### src/rtl/ps2_host_tx.sv
`timescale 1ns / 1ps
// ps2_host_tx
// -----------------------------------------------------------------------------
// Host-to-device PS/2 transmitter. It sends one command byte, for example
// 0xED (set LEDs) or 0xFF (reset), to an attached keyboard. The frame is a
// start bit, 8 data bits LSB first, an odd parity bit and a stop bit. The
// device acknowledge bit is then checked. This block sits beside the
// device-to-host receiver. Both PS/2 lines are open-drain, so the block only
// ever pulls them low through output enables.
//
// Ports
//   clock        system clock (100 MHz nominal)
//   reset        synchronous, active-high reset
//   tx_data      command byte, captured together with an accepted tx_start
//   tx_start     single-cycle request, honoured only while tx_ready = 1
//   tx_ready     1 = idle and able to accept tx_start
//   tx_busy      1 = transaction in progress (always the complement of tx_ready)
//   tx_done      1-cycle pulse: byte sent and acknowledged by the device
//   tx_error     1-cycle pulse: transaction failed
//   err_code     01 = timeout, 10 = no acknowledge. Valid with tx_error and
//                held until the next accepted tx_start
//   ps2_clk_in   asynchronous pad level of the PS/2 clock
//   ps2_data_in  asynchronous pad level of the PS/2 data
//   ps2_clk_oe   1 = pull the PS/2 clock low
//   ps2_data_oe  1 = pull the PS/2 data low
// -----------------------------------------------------------------------------
module ps2_host_tx #(
    parameter int INHIBIT_CYCLES    = 12000,
    parameter int START_HOLD_CYCLES = 200,
    parameter int FILTER_CYCLES     = 8,
    parameter int TIMEOUT_CYCLES    = 1500000
) (
    input  logic       clock,
    input  logic       reset,
    input  logic [7:0] tx_data,
    input  logic       tx_start,
    output logic       tx_ready,
    output logic       tx_busy,
    output logic       tx_done,
    output logic       tx_error,
    output logic [1:0] err_code,
    input  logic       ps2_clk_in,
    input  logic       ps2_data_in,
    output logic       ps2_clk_oe,
    output logic       ps2_data_oe
);

    // ------------------------------------------------------------------
    // Sizing
    // ------------------------------------------------------------------
    // One phase counter serves both INHIBIT and START, so it is sized for
    // the longer of the two.
    localparam int PHASE_MAX = (INHIBIT_CYCLES > START_HOLD_CYCLES) ?
                               INHIBIT_CYCLES : START_HOLD_CYCLES;
    localparam int PHASE_W   = $clog2(PHASE_MAX + 1);
    localparam int TO_W      = $clog2(TIMEOUT_CYCLES + 1);
    localparam int FILT_W    = $clog2(FILTER_CYCLES + 1);

    localparam logic [PHASE_W-1:0] INHIBIT_LAST = PHASE_W'(INHIBIT_CYCLES - 1);
    localparam logic [PHASE_W-1:0] START_LAST   = PHASE_W'(START_HOLD_CYCLES - 1);
    localparam logic [TO_W-1:0]    TO_LAST      = TO_W'(TIMEOUT_CYCLES - 1);
    localparam logic [FILT_W-1:0]  FILT_LAST    = FILT_W'(FILTER_CYCLES - 1);

    // Index of the stop bit in the 10-bit shift frame {stop, parity, data}.
    localparam logic [3:0] STOP_IDX = 4'd9;

    localparam logic [1:0] ERR_NONE    = 2'b00;
    localparam logic [1:0] ERR_TIMEOUT = 2'b01;
    localparam logic [1:0] ERR_NOACK   = 2'b10;

    typedef enum logic [2:0] {
        S_IDLE      = 3'd0,
        S_INHIBIT   = 3'd1,
        S_START     = 3'd2,
        S_SEND      = 3'd3,
        S_ACK       = 3'd4,
        S_WAIT_IDLE = 3'd5
    } state_t;

    // ------------------------------------------------------------------
    // Input conditioning: 2-flop synchronisers on both pad inputs.
    // Bit 0 carries the clock and bit 1 carries the data.
    // ------------------------------------------------------------------
    logic [1:0] pad_level;
    logic [1:0] pad_sync;

    assign pad_level = {ps2_data_in, ps2_clk_in};

    genvar gi;
    generate
        for (gi = 0; gi < 2; gi++) begin : g_sync
            logic meta_q;
            logic stage_q;

            // Reset to 1 because an idle PS/2 line is high. A reset therefore
            // never looks like a line transition.
            always_ff @(posedge clock) begin
                if (reset) begin
                    meta_q  <= 1'b1;
                    stage_q <= 1'b1;
                end else begin
                    meta_q  <= pad_level[gi];
                    stage_q <= meta_q;
                end
            end

            assign pad_sync[gi] = stage_q;
        end
    endgenerate

    logic clk_sync;
    logic data_sync;

    assign clk_sync  = pad_sync[0];
    assign data_sync = pad_sync[1];

    // ------------------------------------------------------------------
    // Clock stability filter. The filtered level follows the synchronised
    // clock only after the new level has been seen for FILTER_CYCLES
    // consecutive clocks. fall_q is high for exactly one cycle: the first
    // cycle in which the filtered clock reads 0.
    // ------------------------------------------------------------------
    logic              filt_clk_q;
    logic [FILT_W-1:0] filt_cnt_q;
    logic              fall_q;

    always_ff @(posedge clock) begin
        if (reset) begin
            filt_clk_q <= 1'b1;
            filt_cnt_q <= '0;
            fall_q     <= 1'b0;
        end else begin
            fall_q <= 1'b0;
            if (clk_sync == filt_clk_q) begin
                filt_cnt_q <= '0;
            end else if (filt_cnt_q == FILT_LAST) begin
                filt_clk_q <= clk_sync;
                filt_cnt_q <= '0;
                fall_q     <= ~clk_sync;
            end else begin
                filt_cnt_q <= filt_cnt_q + FILT_W'(1);
            end
        end
    end

    // ------------------------------------------------------------------
    // Transaction FSM
    // ------------------------------------------------------------------
    state_t             state_q,     state_d;
    logic [PHASE_W-1:0] phase_cnt_q, phase_cnt_d;
    logic [TO_W-1:0]    to_cnt_q,    to_cnt_d;
    logic [3:0]         bit_idx_q,   bit_idx_d;
    logic [9:0]         frame_q,     frame_d;
    logic [1:0]         err_code_q,  err_code_d;
    logic               tx_done_q,   tx_done_d;
    logic               tx_error_q,  tx_error_d;
    logic               tx_ready_q,  tx_ready_d;
    logic               clk_oe_q,    clk_oe_d;
    logic               data_oe_q,   data_oe_d;

    always_ff @(posedge clock) begin
        if (reset) begin
            state_q     <= S_IDLE;
            phase_cnt_q <= '0;
            to_cnt_q    <= '0;
            bit_idx_q   <= '0;
            frame_q     <= '0;
            err_code_q  <= ERR_NONE;
            tx_done_q   <= 1'b0;
            tx_error_q  <= 1'b0;
            tx_ready_q  <= 1'b1;
            clk_oe_q    <= 1'b0;
            data_oe_q   <= 1'b0;
        end else begin
            state_q     <= state_d;
            phase_cnt_q <= phase_cnt_d;
            to_cnt_q    <= to_cnt_d;
            bit_idx_q   <= bit_idx_d;
            frame_q     <= frame_d;
            err_code_q  <= err_code_d;
            tx_done_q   <= tx_done_d;
            tx_error_q  <= tx_error_d;
            tx_ready_q  <= tx_ready_d;
            clk_oe_q    <= clk_oe_d;
            data_oe_q   <= data_oe_d;
        end
    end

    always_comb begin
        state_d     = state_q;
        phase_cnt_d = phase_cnt_q;
        to_cnt_d    = to_cnt_q;
        bit_idx_d   = bit_idx_q;
        frame_d     = frame_q;
        err_code_d  = err_code_q;
        tx_done_d   = 1'b0;
        tx_error_d  = 1'b0;
        data_oe_d   = data_oe_q;

        case (state_q)
            S_IDLE: begin
                data_oe_d = 1'b0;
                if (tx_start && tx_ready_q) begin
                    // The frame is shifted out from bit 0: data LSB first,
                    // then odd parity, then stop.
                    frame_d     = {1'b1, ~^tx_data, tx_data};
                    err_code_d  = ERR_NONE;
                    phase_cnt_d = '0;
                    state_d     = S_INHIBIT;
                end
            end

            S_INHIBIT: begin
                if (phase_cnt_q == INHIBIT_LAST) begin
                    phase_cnt_d = '0;
                    data_oe_d   = 1'b1;
                    state_d     = S_START;
                end else begin
                    phase_cnt_d = phase_cnt_q + PHASE_W'(1);
                end
            end

            S_START: begin
                // Data held low here is the start bit. It stays driven after
                // the clock is released, until the first device fall.
                data_oe_d = 1'b1;
                if (phase_cnt_q == START_LAST) begin
                    phase_cnt_d = '0;
                    to_cnt_d    = '0;
                    bit_idx_d   = '0;
                    state_d     = S_SEND;
                end else begin
                    phase_cnt_d = phase_cnt_q + PHASE_W'(1);
                end
            end

            S_SEND: begin
                to_cnt_d = to_cnt_q + TO_W'(1);
                if (to_cnt_q == TO_LAST) begin
                    state_d    = S_IDLE;
                    tx_error_d = 1'b1;
                    err_code_d = ERR_TIMEOUT;
                    data_oe_d  = 1'b0;
                end else if (fall_q) begin
                    // Open-drain: a '1' bit is sent by releasing the line.
                    data_oe_d = ~frame_q[bit_idx_q];
                    if (bit_idx_q == STOP_IDX) begin
                        state_d = S_ACK;
                    end else begin
                        bit_idx_d = bit_idx_q + 4'd1;
                    end
                end
            end

            S_ACK: begin
                to_cnt_d  = to_cnt_q + TO_W'(1);
                data_oe_d = 1'b0;
                if (to_cnt_q == TO_LAST) begin
                    state_d    = S_IDLE;
                    tx_error_d = 1'b1;
                    err_code_d = ERR_TIMEOUT;
                end else if (fall_q) begin
                    if (data_sync) begin
                        state_d    = S_IDLE;
                        tx_error_d = 1'b1;
                        err_code_d = ERR_NOACK;
                    end else begin
                        state_d = S_WAIT_IDLE;
                    end
                end
            end

            S_WAIT_IDLE: begin
                to_cnt_d  = to_cnt_q + TO_W'(1);
                data_oe_d = 1'b0;
                if (to_cnt_q == TO_LAST) begin
                    state_d    = S_IDLE;
                    tx_error_d = 1'b1;
                    err_code_d = ERR_TIMEOUT;
                end else if (data_sync && filt_clk_q) begin
                    state_d   = S_IDLE;
                    tx_done_d = 1'b1;
                end
            end

            default: begin
                state_d   = S_IDLE;
                data_oe_d = 1'b0;
            end
        endcase

        // The registered outputs follow the next state. That way they change
        // on the same edge as the state, with no combinational decode at the
        // pads.
        clk_oe_d   = (state_d == S_INHIBIT) || (state_d == S_START);
        tx_ready_d = (state_d == S_IDLE);
    end

    assign tx_ready    = tx_ready_q;
    assign tx_busy     = ~tx_ready_q;
    assign tx_done     = tx_done_q;
    assign tx_error    = tx_error_q;
    assign err_code    = err_code_q;
    assign ps2_clk_oe  = clk_oe_q;
    assign ps2_data_oe = data_oe_q;

endmodule

### config.mk
export PLATFORM = asap7
export DESIGN_NAME = ps2_host_tx
export DESIGN_NICKNAME = d
export VERILOG_FILES = /design/src/rtl/ps2_host_tx.sv
export SDC_FILE = /design/constraint.sdc
export NUM_CORES = 1
export LEC_CHECK = 0
export BUFFER_PORTS_ARGS = -buffer_cell BUFx2_ASAP7_75t_R
export CAP_MARGIN = 10
export CORE_UTILIZATION = 65
export CORNER = TC
export DETAILED_ROUTE_END_ITERATION = 12
export GPL_TIMING_DRIVEN = 0
export PLACE_DENSITY = 0.93
export SYNTH_ARGS = -nofsm -noshare
export SYNTH_HDL_FRONTEND = slang
export SYNTH_SLANG_ARGS = --single-unit
### constraint.sdc
# times in ps, capacitances in fF
create_clock -name clock -period 640 [get_ports clock]
set_input_delay 128 -clock clock [delete_from_list [all_inputs] [get_ports clock]]
set_output_delay 128 -clock clock [all_outputs]
set_load 0.5 [all_outputs]
==> results.py, run 1 <==
metrics = {
    "status": {
        "status": "completed",
    },
    "synth": {
        "netlist_area_sq_um": 49.9,
        "synth-xor-area-share_pct": 5.78,
        "syn_avg_cell_area_sq_um": 0.134,
        "yosys_warnings": 1,
        "synth_cell_types": 31,
        "synth_comb_area_leader": "simple AND/OR/NAND/NOR gates",
        "syn_inst": 374,
        "synthAdderAreaFrac_pct": 0,
        "synth-seq-cells": 69,
        "synth-compound-area-share_pct": 18.7,
        "ys_seq_area_share_pct": 40.3,
        "synthSimpleGateAreaFrac_pct": 30.4,
        "syn_nets": 387,
    },
    "sta": {
        "slew-limit-headroom_pct": 79.8,
        "worst_pin_slew_ps": 64.6,
        "setup_viol": 0,
        "skew_ps": 6.42,
        "max_freq_mhz": 2740,
        "whs_ps": 45.1,
        "hold_viol": 0,
        "fin_setup_tns_ps": 0,
        "finalWorstPathRequiredPeriod_ps": 365,
        "rsz0062_at_grt": "false",
        "report.final.slew_viol_count": 0,
        "fin_crit_sh_pct": 57.0,
    },
    "routing": {
        "drt-pass1-iter-count": 4,
        "vias": 3369,
        "antenna_left": 0,
        "wl_m2_um": 316,
        "viasPerCell": 7.12,
        "wl_m4_um": 66,
        "drc": 0,
        "drt_iter0_drc": 144,
        "top_layer": "M5",
        "drt_wl_total_um": 820,
        "wire_per_inst_um": 1.73,
        "route.m3.wl_um": 416,
    },
    "cells_and_area": {
        "finalNetCount": 417,
        "n_antenna_cell": 0,
        "nFillCells": 357,
        "fin_cells": 473,
        "drive_gt1_share_pct": 33.3,
        "seq_area_sq_um": 20.1,
        "syn_to_final_growth_pct": 9.98,
        "multi_input_area_sq_um": 27.4,
    },
    "power_and_ir_drop": {
        "p_int_uw": 191,
        "power.switching_uw": 60.3,
        "power_uw": 251,
        "switching_share_pct": 24.0,
        "share_comb_of_total_power_pct": 10.7,
        "powerDensity_nw_per_um2": 4570,
        "vdd_drop_max_mv": 1.07,
        "p_leak_uw": 0.0489,
        "pwr-share-seq_pct": 53.6,
        "clock_power_share_pct": 35.8,
    },
    "place": {
        "placed_cells": 457,
        "io_buffers": 19,
        "hpwl_um": 606,
        "gp_congestion": 0.575,
    },
    "floorplan": {
        "die_y_um": 10.8,
        "std_cell_rows": 32,
        "die_x_um": 10.8,
        "dieArea_sq_um": 116,
        "io_pins": 21,
        "start_util_pct": 66.5,
        "core_sq_um": 75.1,
    },
    "global_routing": {
        "grt_max_degree": 12,
        "grt_pass1_vias": 3250,
        "grt_usage_pct": 9.41,
        "grt_pass1_wl_um": 1410,
        "grt_overflow": 0,
    },
    "cts": {
        "cts_setup_buffers": 0,
        "cts_buffer_depth": 2,
        "htree_levels": 3,
        "clkSinkCount": 69,
        "clk_pin_slew_ps": 35,
        "hold_buffers": 0,
        "cts_resized": 0,
        "cts_buffers": 9,
        "root_buffer": "BUFx2",
        "cts_tree": "done",
        "clock_latency_ps": 65,
    },
    "worst_setup_path": {
        "crit_path_start_kind": "flop",
        "cp_slowest_cell": "DFFHQNx1",
        "path_delay_family": "simple AND/OR/NAND/NOR gates",
        "cp_cell_sequence": "OR5x1, OR3x1, OR4x2, AO21x2, BUFx6f, OR3x1, AOI21x1",
        "endpoint_kind": "flop",
        "cp.required_ps": 689,
        "max_stage_delay_ps": 76,
        "crit_buf_inv": 1,
        "cp_max_fo": 10,
        "worstSetupPathType": "flop to flop",
        "cp_data_arrival_time_ps": 414,
        "crit_path_frequent_cell": "OR3x1",
    },
    "job": {
        "cap_viol_max_count": 0,
    },
    "worst_hold_path": {
        "hold_class": "flop to flop",
    },
}
power by group through the flow:
stage	clock, uW	combinational [uW]	sequential [uW]
2_1_floorplan	0	22.0	140
3_3_place_gp	0	26.4	140
3_5_place_dp	0	26.7	140
4_1_cts	89.8	26.8	134
5_1_grt	93.9	28.3	135
6_report	89.8	26.8	134
Yosys cell counts, drive strengths merged:
cell | number | area (sq um)
DFFHQN | 69 | 20.1
AND3 | 31 | 2.71
INV | 29 | 1.27
NAND2 | 28 | 2.45
OR3 | 25 | 2.19
OAI21 | 24 | 2.80
OA211 | 22 | 2.57
NOR2 | 17 | 1.49
OR2 | 17 | 1.49
AND2 | 16 | 1.40
BUF | 15 | 1.17
XNOR2 | 11 | 1.76
OR4 | 10 | 1.05
AO21 | 9 | 0.802
OR5 | 9 | 1.06
OA21 | 8 | 0.816
XOR2 | 7 | 1.12
AND4 | 6 | 0.612
AOI211 | 6 | 1.05
AOI21 | 6 | 0.700
AND5 | 2 | 0.233
NOR3 | 2 | 0.321
AO22 | 1 | 0.131
AO32 | 1 | 0.117
AOI221 | 1 | 0.204
NAND3 | 1 | 0.160
OA22 | 1 | 0.146
cell usage in the layout (no fill, tap or decap):
cell type / instances
OR2x2: 17
INVx1: 29
OA22x2: 1
AND4x1: 6
OR5x2: 1
AOI21x1: 6
NOR3x1: 2
XNOR2x2: 11
BUFx10: 4
OAI21x1: 24
BUFx4f: 1
NOR2x1: 17
BUFx2: 43
OR5x1: 8
AND3x1: 31
AO32x1: 1
AO21x2: 1
OR3x1: 25
OA21x2: 8
INVx3: 1
AO22x1: 1
OR4x1: 8
AO21x1: 8
NAND3x1: 1
OR4x2: 2
DFFHQNx1: 69
NAND2x1: 28
AOI211x1: 6
AOI221x1: 1
AND5x1: 2
AND2x2: 16
XOR2x2: 7
BUFx6f: 1
OA211x2: 22
layer usage:
layer	vias to the layer above	track usage, %
M7	-	0
M6	0	0
M5	0	2.94
M4	24	2.08
M3	162	19.2
M2	1805	21.5
M1	1378	-
worst register-to-register path, stage delays in order (launching register included):
cell and delay, ps:
DFFHQNx1 76, OR5x1 56, OR3x1 40, OR4x2 61, AO21x2 43, BUFx6f 29, OR3x1 33, AOI21x1 13
flip-flops by register name, summed over array words and instances, names as in the netlist:
name and cells:
filt_cnt_q 4, clk_sync 1, bit_idx_q 4, tx_error 1
phase_cnt_q 14, filt_clk_q 1, fall_q 1, tx_ready 1
err_code 2, ps2_clk_oe 1, frame_q 10, state_q 3
ps2_data_oe 1, g_sync.meta_q 2, to_cnt_q 21, tx_done 1
data_sync 1
final timing paths:
| path | startpoint | endpoint | slack, ps | cells past startpoint |
|---|---|---|---|---|
| max reg2reg | to_cnt_q[0] | to_cnt_q[12] | 275 | 7 |
| min | g_sync[0].meta_q | clk_sync | 45 | 1 |
| max | to_cnt_q[0] | to_cnt_q[12] | 275 | 7 |
| min reg2reg | g_sync[0].meta_q | clk_sync | 45 | 1 |
kinds of logic after synthesis:
kind of cell / count (synthesis)
compound gates: 79
xor+xnor: 18
buf+inv: 44
flops: 69
simple gates: 164
stage by stage:
step	setup slack (ps)	instance area (sq um)	utilization, %
floorplan	266	49.9	-
global placement	237	53.2	70.8
detailed placement	235	53.2	70.8
CTS	279	54.9	73.1
global route	268	54.9	73.1
finish	275	54.9	73.1
area by class of cell:
cell class	count	area share (%)
repair buffers	19	2.52
well taps	64	3.40
multi-input cells	261	49.9
flip-flops and latches	69	36.6
clock buffers	15	3.03
clock inverters	1	0.133
plain buffers	15	2.12
inverters	29	2.31
Note: power is estimated with default switching activity, not from simulation.
==> run 2: changes to the inputs <==
Settings changed: CORE_UTILIZATION 65 to 61, PLACE_DENSITY 0.93 to 0.89.
Clock period 640 ps to 375 ps, I/O delays scaled along.
==> run 2 against run 1 <==
  * Critical path depth unchanged
  * Sequential cell count unchanged
  * Utilization down 3.8 points
  * Register-to-register slack worse by 270 ps
  * Clock-buffer cell count down 2
  * Total power up 92%
  * Critical endpoint unchanged
==> results.py, run 2 (same netlist as run 1, synthesis figures left out) <==
metrics = {
    "cells_and_area": {
        "nFillCells": 406,
        "syn_to_final_growth_pct": 11.6,
        "final_cell_mix": "DFFHQNx1 (69), BUFx2 (42), AND3x1 (31)",
        "drive_gt1_share_pct": 33.3,
        "largest_register": "to_cnt_q",
        "n_antenna_cell": 0,
        "final_common_cell": "DFFHQNx1",
        "finalNetCount": 417,
        "reg_top3": "to_cnt_q x21, phase_cnt_q x14, frame_q x10",
        "largest_reg_flops": 21,
    },
    "sta": {
        "fin_setup_tns_ps": 0,
        "report.final.slew_viol_count": 0,
        "fin_crit_sh_pct": 97.7,
        "rsz0062_at_grt": "false",
        "setup_ws_ps": 8.63,
        "skew_ps": 6.72,
        "max_freq_mhz": 2730,
        "slew-limit-headroom_pct": 79.6,
        "hold_viol": 0,
        "finalWorstPathRequiredPeriod_ps": 366,
        "setup_viol": 0,
        "worst_pin_slew_ps": 65.2,
    },
    "power_and_ir_drop": {
        "p_leak_uw": 0.0502,
        "vdd_drop_max_mv": 3.38,
        "powerDensity_nw_per_um2": 8640,
    },
    "cts": {
        "cts_tree": "done",
        "hold_buffers": 0,
        "cts_buffers": 9,
        "clock_latency_ps": 66,
        "cts_resized": 0,
        "cts_buffer_depth": 2,
        "htree_levels": 3,
        "root_buffer": "BUFx2",
        "clkSinkCount": 69,
        "cts_setup_buffers": 0,
        "clk_pin_slew_ps": 39,
    },
    "worst_setup_path": {
        "r2r_slack_ps": 9,
        "r2r_start": "to_cnt_q[0]",
        "crit_path_frequent_cell": "OR3x1",
        "cp.required_ps": 426,
        "cp_data_arrival_time_ps": 417,
        "cp_max_fo": 10,
        "worstSetupPathType": "flop to flop",
        "max_stage_delay_ps": 79,
        "cp_slowest_cell": "DFFHQNx1",
        "cp_cell_sequence": "OR5x1, OR3x1, OR4x2, AO21x2, BUFx6f, OR3x1, AOI21x1",
        "worstReg2RegEnd": "to_cnt_q[12]",
        "worst-r2r-cell-count": 7,
        "endpoint_kind": "flop",
        "crit_path_start_kind": "flop",
    },
    "routing": {
        "drt_iter0_drc": 78,
        "vias": 3350,
        "viasPerCell": 7.05,
        "route.m3.wl_um": 445,
        "wire_per_inst_um": 1.74,
        "wl_m2_um": 309,
        "drt-pass1-iter-count": 4,
        "wl_m4_um": 52,
        "antenna_left": 0,
        "drt_wl_total_um": 828,
        "drc": 0,
    },
    "floorplan": {
        "core_sq_um": 80.4,
        "std_cell_rows": 33,
        "die_x_um": 11.0,
        "die_y_um": 11.0,
        "io_pins": 21,
        "start_util_pct": 62.1,
        "dieArea_sq_um": 122,
    },
    "global_routing": {
        "grt_overflow": 0,
        "grt_pass1_wl_um": 1400,
        "grt_pass1_vias": 3317,
        "grt_max_degree": 14,
        "grt_usage_pct": 8.67,
    },
    "worst_hold_path": {
        "hold_start": "ps2_data_in",
        "hold_path_end": "g_sync[1].meta_q",
        "hold_class": "input port to flop",
        "whs_path_depth": 2,
    },
    "place": {
        "io_buffers": 19,
        "place_ws_ps": 18.3,
        "hpwl_um": 625,
        "gp_congestion": 0.534,
    },
    "status": {
        "status": "completed",
    },
    "job": {
        "cap_viol_max_count": 0,
    },
}
==> run 2: changes by cell type in the layout (fill, tap and decap cells not counted) <==
cell    previous run  this run
BUFx10             4         1
BUFx24             0         3
BUFx2             43        42
INVx6              0         1
BUFx4f             1         0
INVx5              0         1
==> run 2: worst max-delay path by stage <==
stage / start / to / slack (ps) / depth (start not counted)
after floorplan: to_cnt_q[0] / to_cnt_q[12] / 38 / 7
after global routing: to_cnt_q[0] / to_cnt_q[12] / 1 / 7
after CTS: to_cnt_q[0] / to_cnt_q[12] / 14 / 7
final: to_cnt_q[0] / to_cnt_q[12] / 9 / 7
after global placement: to_cnt_q[0] / to_cnt_q[12] / 22 / 7
after detailed placement: to_cnt_q[0] / to_cnt_q[12] / 18 / 7
==> run 2: power breakdown <==
| part | switching [uW] | internal (uW) | leakage [uW] | total, uW |
|---|---|---|---|---|
| Sequential | 4.77 | 225 | 0.0152 | 229 |
| Clock | 87.1 | 119 | 0.00343 | 206 |
| Combinational | 22.0 | 23.9 | 0.0316 | 45.9 |
==> run 2: final cells by class <==
class | count | area [sq um] | area share, %
Inverter | 29 | 1.27 | 2.28
Sequential cell | 69 | 20.1 | 36.1
Multi-Input combinational cell | 261 | 27.4 | 49.1
Buffer | 15 | 1.17 | 2.09
Clock buffer | 13 | 2.17 | 3.90
Clock inverter | 3 | 0.292 | 0.523
Timing Repair Buffer | 19 | 1.39 | 2.49
Tap cell | 66 | 1.92 | 3.45
==> run 2: stage by stage <==
step / cell area, sq um / total power [uW] / hold slack [ps] / util, % / cells
6_report: 55.7 / 481 / 24.7 / 69.3 / 475
5_1_grt: 55.7 / 491 / 16.5 / 69.3 / 475
4_1_cts: 55.7 / 482 / 22.4 / 69.3 / 475
3_5_place_dp: 53.2 / 285 / 46.3 / 66.3 / 459
3_3_place_gp: 53.2 / 284 / 46.0 / 66.3 / 459
2_1_floorplan: 49.9 / 276 / 45.7 / - / 374
==> run 2: critical path, delay by kind of cell (launching register included) <==
family | cells | cell delay (ps)
compound gates | 2 | 55
buf+inv | 1 | 28
flops | 1 | 79
simple gates | 4 | 184
==> run 2: layer usage <==
layer / up-vias / share of wire (%) / global-route usage (%)
M7: - / 0 / 0
M6: 0 / 0 / 0
M5: 0 / 2.7 / 2.83
M4: 23 / 6.3 / 2.30
M3: 143 / 54 / 18.8
M2: 1806 / 37 / 18.1
M1: 1378 / - / -
==> run 3: changes to the inputs <==
Settings changed: CORE_UTILIZATION 61 to 55, PLACE_DENSITY 0.89 to 0.85.
Clock period 375 ps to 315 ps, I/O delays scaled along.
==> run 3 against run 2 <==
  * Clock-buffer cell count up 3
  * The flow now finishes with violations (setup timing)
  * Clock power about the same
  * Cell count up 7.2%
  * Design area up 4.8%
  * Fmax up 15%
  * Global-route usage down 0.37 points
  * Routed wire length up 8.6%
  * Register-to-register slack worse by 13 ps
  * Sequential cell count unchanged
  * Highest routed layer unchanged
  * Worst hold slack worse by 10 ps
  * First-iteration DRC count up 29%
  * Combinational power up 33%
==> results.py, run 3 (same netlist as run 1, synthesis figures left out) <==
metrics = {
    "status": {
        "status": "complete, but fails checks",
        "violations": "setup timing",
    },
    "worst_setup_path": {
        "crit_path_frequent_cell": "OR3x1",
        "cp_data_arrival_time_ps": 370,
        "max_stage_delay_ps": 59,
        "cp_max_fo": 5,
        "cp_slowest_cell": "DFFHQNx1",
        "endpoint_kind": "flop",
        "crit_path_start_kind": "flop",
        "cp_cell_sequence": "OR5x1, OR3x1, OR4x2, AO21x2, BUFx6f, OR3x1, AOI21x1",
        "worstSetupPathType": "flop to flop",
        "cp.required_ps": 366,
    },
    "sta": {
        "whs_ps": 14.3,
        "slew-limit-headroom_pct": 79.3,
        "skew_ps": 6.12,
        "setup_viol": 5,
        "setup_ws_ps": -4.76,
        "report.final.slew_viol_count": 0,
        "fin_crit_sh_pct": 102,
        "finalWorstPathRequiredPeriod_ps": 320,
        "rsz0062_at_grt": "true",
        "worst_pin_slew_ps": 66.3,
        "hold_viol": 0,
        "max_freq_mhz": 3130,
    },
    "global_routing": {
        "grt_max_degree": 12,
        "grt_overflow": 0,
        "grt_usage_pct": 8.30,
        "grt_pass1_wl_um": 1470,
        "grt_pass1_vias": 3337,
    },
    "power_and_ir_drop": {
        "vdd_drop_max_mv": 3.02,
        "powerDensity_nw_per_um2": 9240,
        "p_leak_uw": 0.0563,
        "power_uw": 540,
    },
    "cells_and_area": {
        "syn_to_final_growth_pct": 17.0,
        "reg_top3": "to_cnt_q x21, phase_cnt_q x14, frame_q x10",
        "largest_register": "to_cnt_q",
        "postLayoutCellArea_sq_um": 58.4,
        "largest_reg_flops": 21,
        "nFillCells": 406,
        "n_antenna_cell": 0,
        "final_cell_mix": "DFFHQNx1 (67), BUFx2 (40), BUFx3 (33)",
        "seq_area_sq_um": 20.1,
        "multi_input_area_sq_um": 27.5,
        "finalNetCount": 449,
        "drive_gt1_share_pct": 39.5,
        "final_common_cell": "DFFHQNx1",
    },
    "cts": {
        "cts_buffer_depth": 2,
        "clkSinkCount": 69,
        "cts_tree": "done",
        "clock_latency_ps": 65,
        "clk_pin_slew_ps": 35,
        "root_buffer": "BUFx2",
        "htree_levels": 3,
        "cts_buffers": 9,
    },
    "place": {
        "hpwl_um": 616,
        "postPlaceCellArea_sq_um": 53.4,
        "place_ws_ps": -41.2,
        "gp_congestion": 0.554,
        "io_buffers": 19,
    },
    "routing": {
        "viasPerCell": 7.14,
        "drt-pass1-iter-count": 4,
        "drt_wl_total_um": 899,
        "drt_iter0_drc": 101,
        "vias": 3633,
        "antenna_left": 0,
        "wire_per_inst_um": 1.77,
        "drc": 0,
    },
    "floorplan": {
        "die_x_um": 11.5,
        "dieArea_sq_um": 133,
        "core_sq_um": 86.8,
        "die_y_um": 11.5,
        "io_pins": 21,
        "std_cell_rows": 34,
        "start_util_pct": 57.6,
    },
    "worst_hold_path": {
        "hold_class": "input port to flop",
    },
    "job": {
        "cap_viol_max_count": 0,
    },
}
-- run 3: changes by cell type in the layout (fill, tap and decap cells not counted), moves of 2 or more --
cell / before / now
BUFx3: 0 / 33
BUFx10: 1 / 3
DFFHQNx1: 69 / 67
BUFx24: 3 / 1
INVx2: 0 / 2
BUFx4f: 0 / 2
BUFx2: 42 / 40
DFFHQNx2: 0 / 2
BUFx6f: 1 / 3
INVx1: 29 / 27
-- run 3: worst max-delay path: cells and delay by family, from the launching register on --
kind | cells | cell delay, ps
buffers and inverters | 1 | 24
flip-flops | 1 | 59
AO/OA/AOI/OAI | 2 | 48
AND/OR/NAND/NOR | 4 | 173
-- run 3: where the power goes --
part           total (uW)  switching (uW)  internal, uW  leakage (uW)
Sequential            273            5.20           268        0.0153
Clock                 206            92.1           114       0.00259
Combinational        60.9            28.0          32.8        0.0384
-- run 3: per-layer routing --
layer | wire length [um] | vias to the layer above | track usage [%]
M1 | - | 1442 | -
M2 | 361 | 1969 | 19.0
M3 | 452 | 200 | 17.0
M4 | 72 | 22 | 2.33
M5 | 13 | 0 | 2.07
M6 | 0 | 0 | 0
M7 | 0 | - | 0
-- run 3: repair_timing --
| item | CTS | global route |
|---|---|---|
| setup endpoints to repair | 23 | 27 |
| cloned | 1 | 0 |
| pin swaps | 7 | 11 |
| hold buffers | 0 | 0 |
| resized for setup | 2 | 5 |
| setup buffers | 22 | 10 |
-- run 3: metrics by stage --
stage | setup TNS, ps | instances | util [%]
CTS | 0 | 500 | 66.2
finish | -12.7 | 509 | 67.3
global route | -70.0 | 509 | 67.3
global placement | -290 | 461 | 61.5
detailed placement | -302 | 461 | 61.5
floorplan | -96.5 | 374 | -
-- run 3: cell type report --
| class | count | area share, % |
|---|---|---|
| sequential | 69 | 34.5 |
| clock buffer | 16 | 3.44 |
| tap | 68 | 3.39 |
| multi-input combinational | 261 | 47.0 |
| timing repair buffer | 52 | 7.39 |
| buffer | 14 | 2.05 |
| inverter | 29 | 2.22 |
-- run 3: path summary, 6_finish.rpt --
kind                    startpoint          endpoint  slack [ps]  cells after the start
setup reg to reg       to_cnt_q[4]      to_cnt_q[12]          -5                      7
hold / removal         ps2_data_in  g_sync[1].meta_q          14                      2
setup / recovery       to_cnt_q[4]      to_cnt_q[12]          -5                      7
hold reg to reg   g_sync[0].meta_q          clk_sync          41                      1
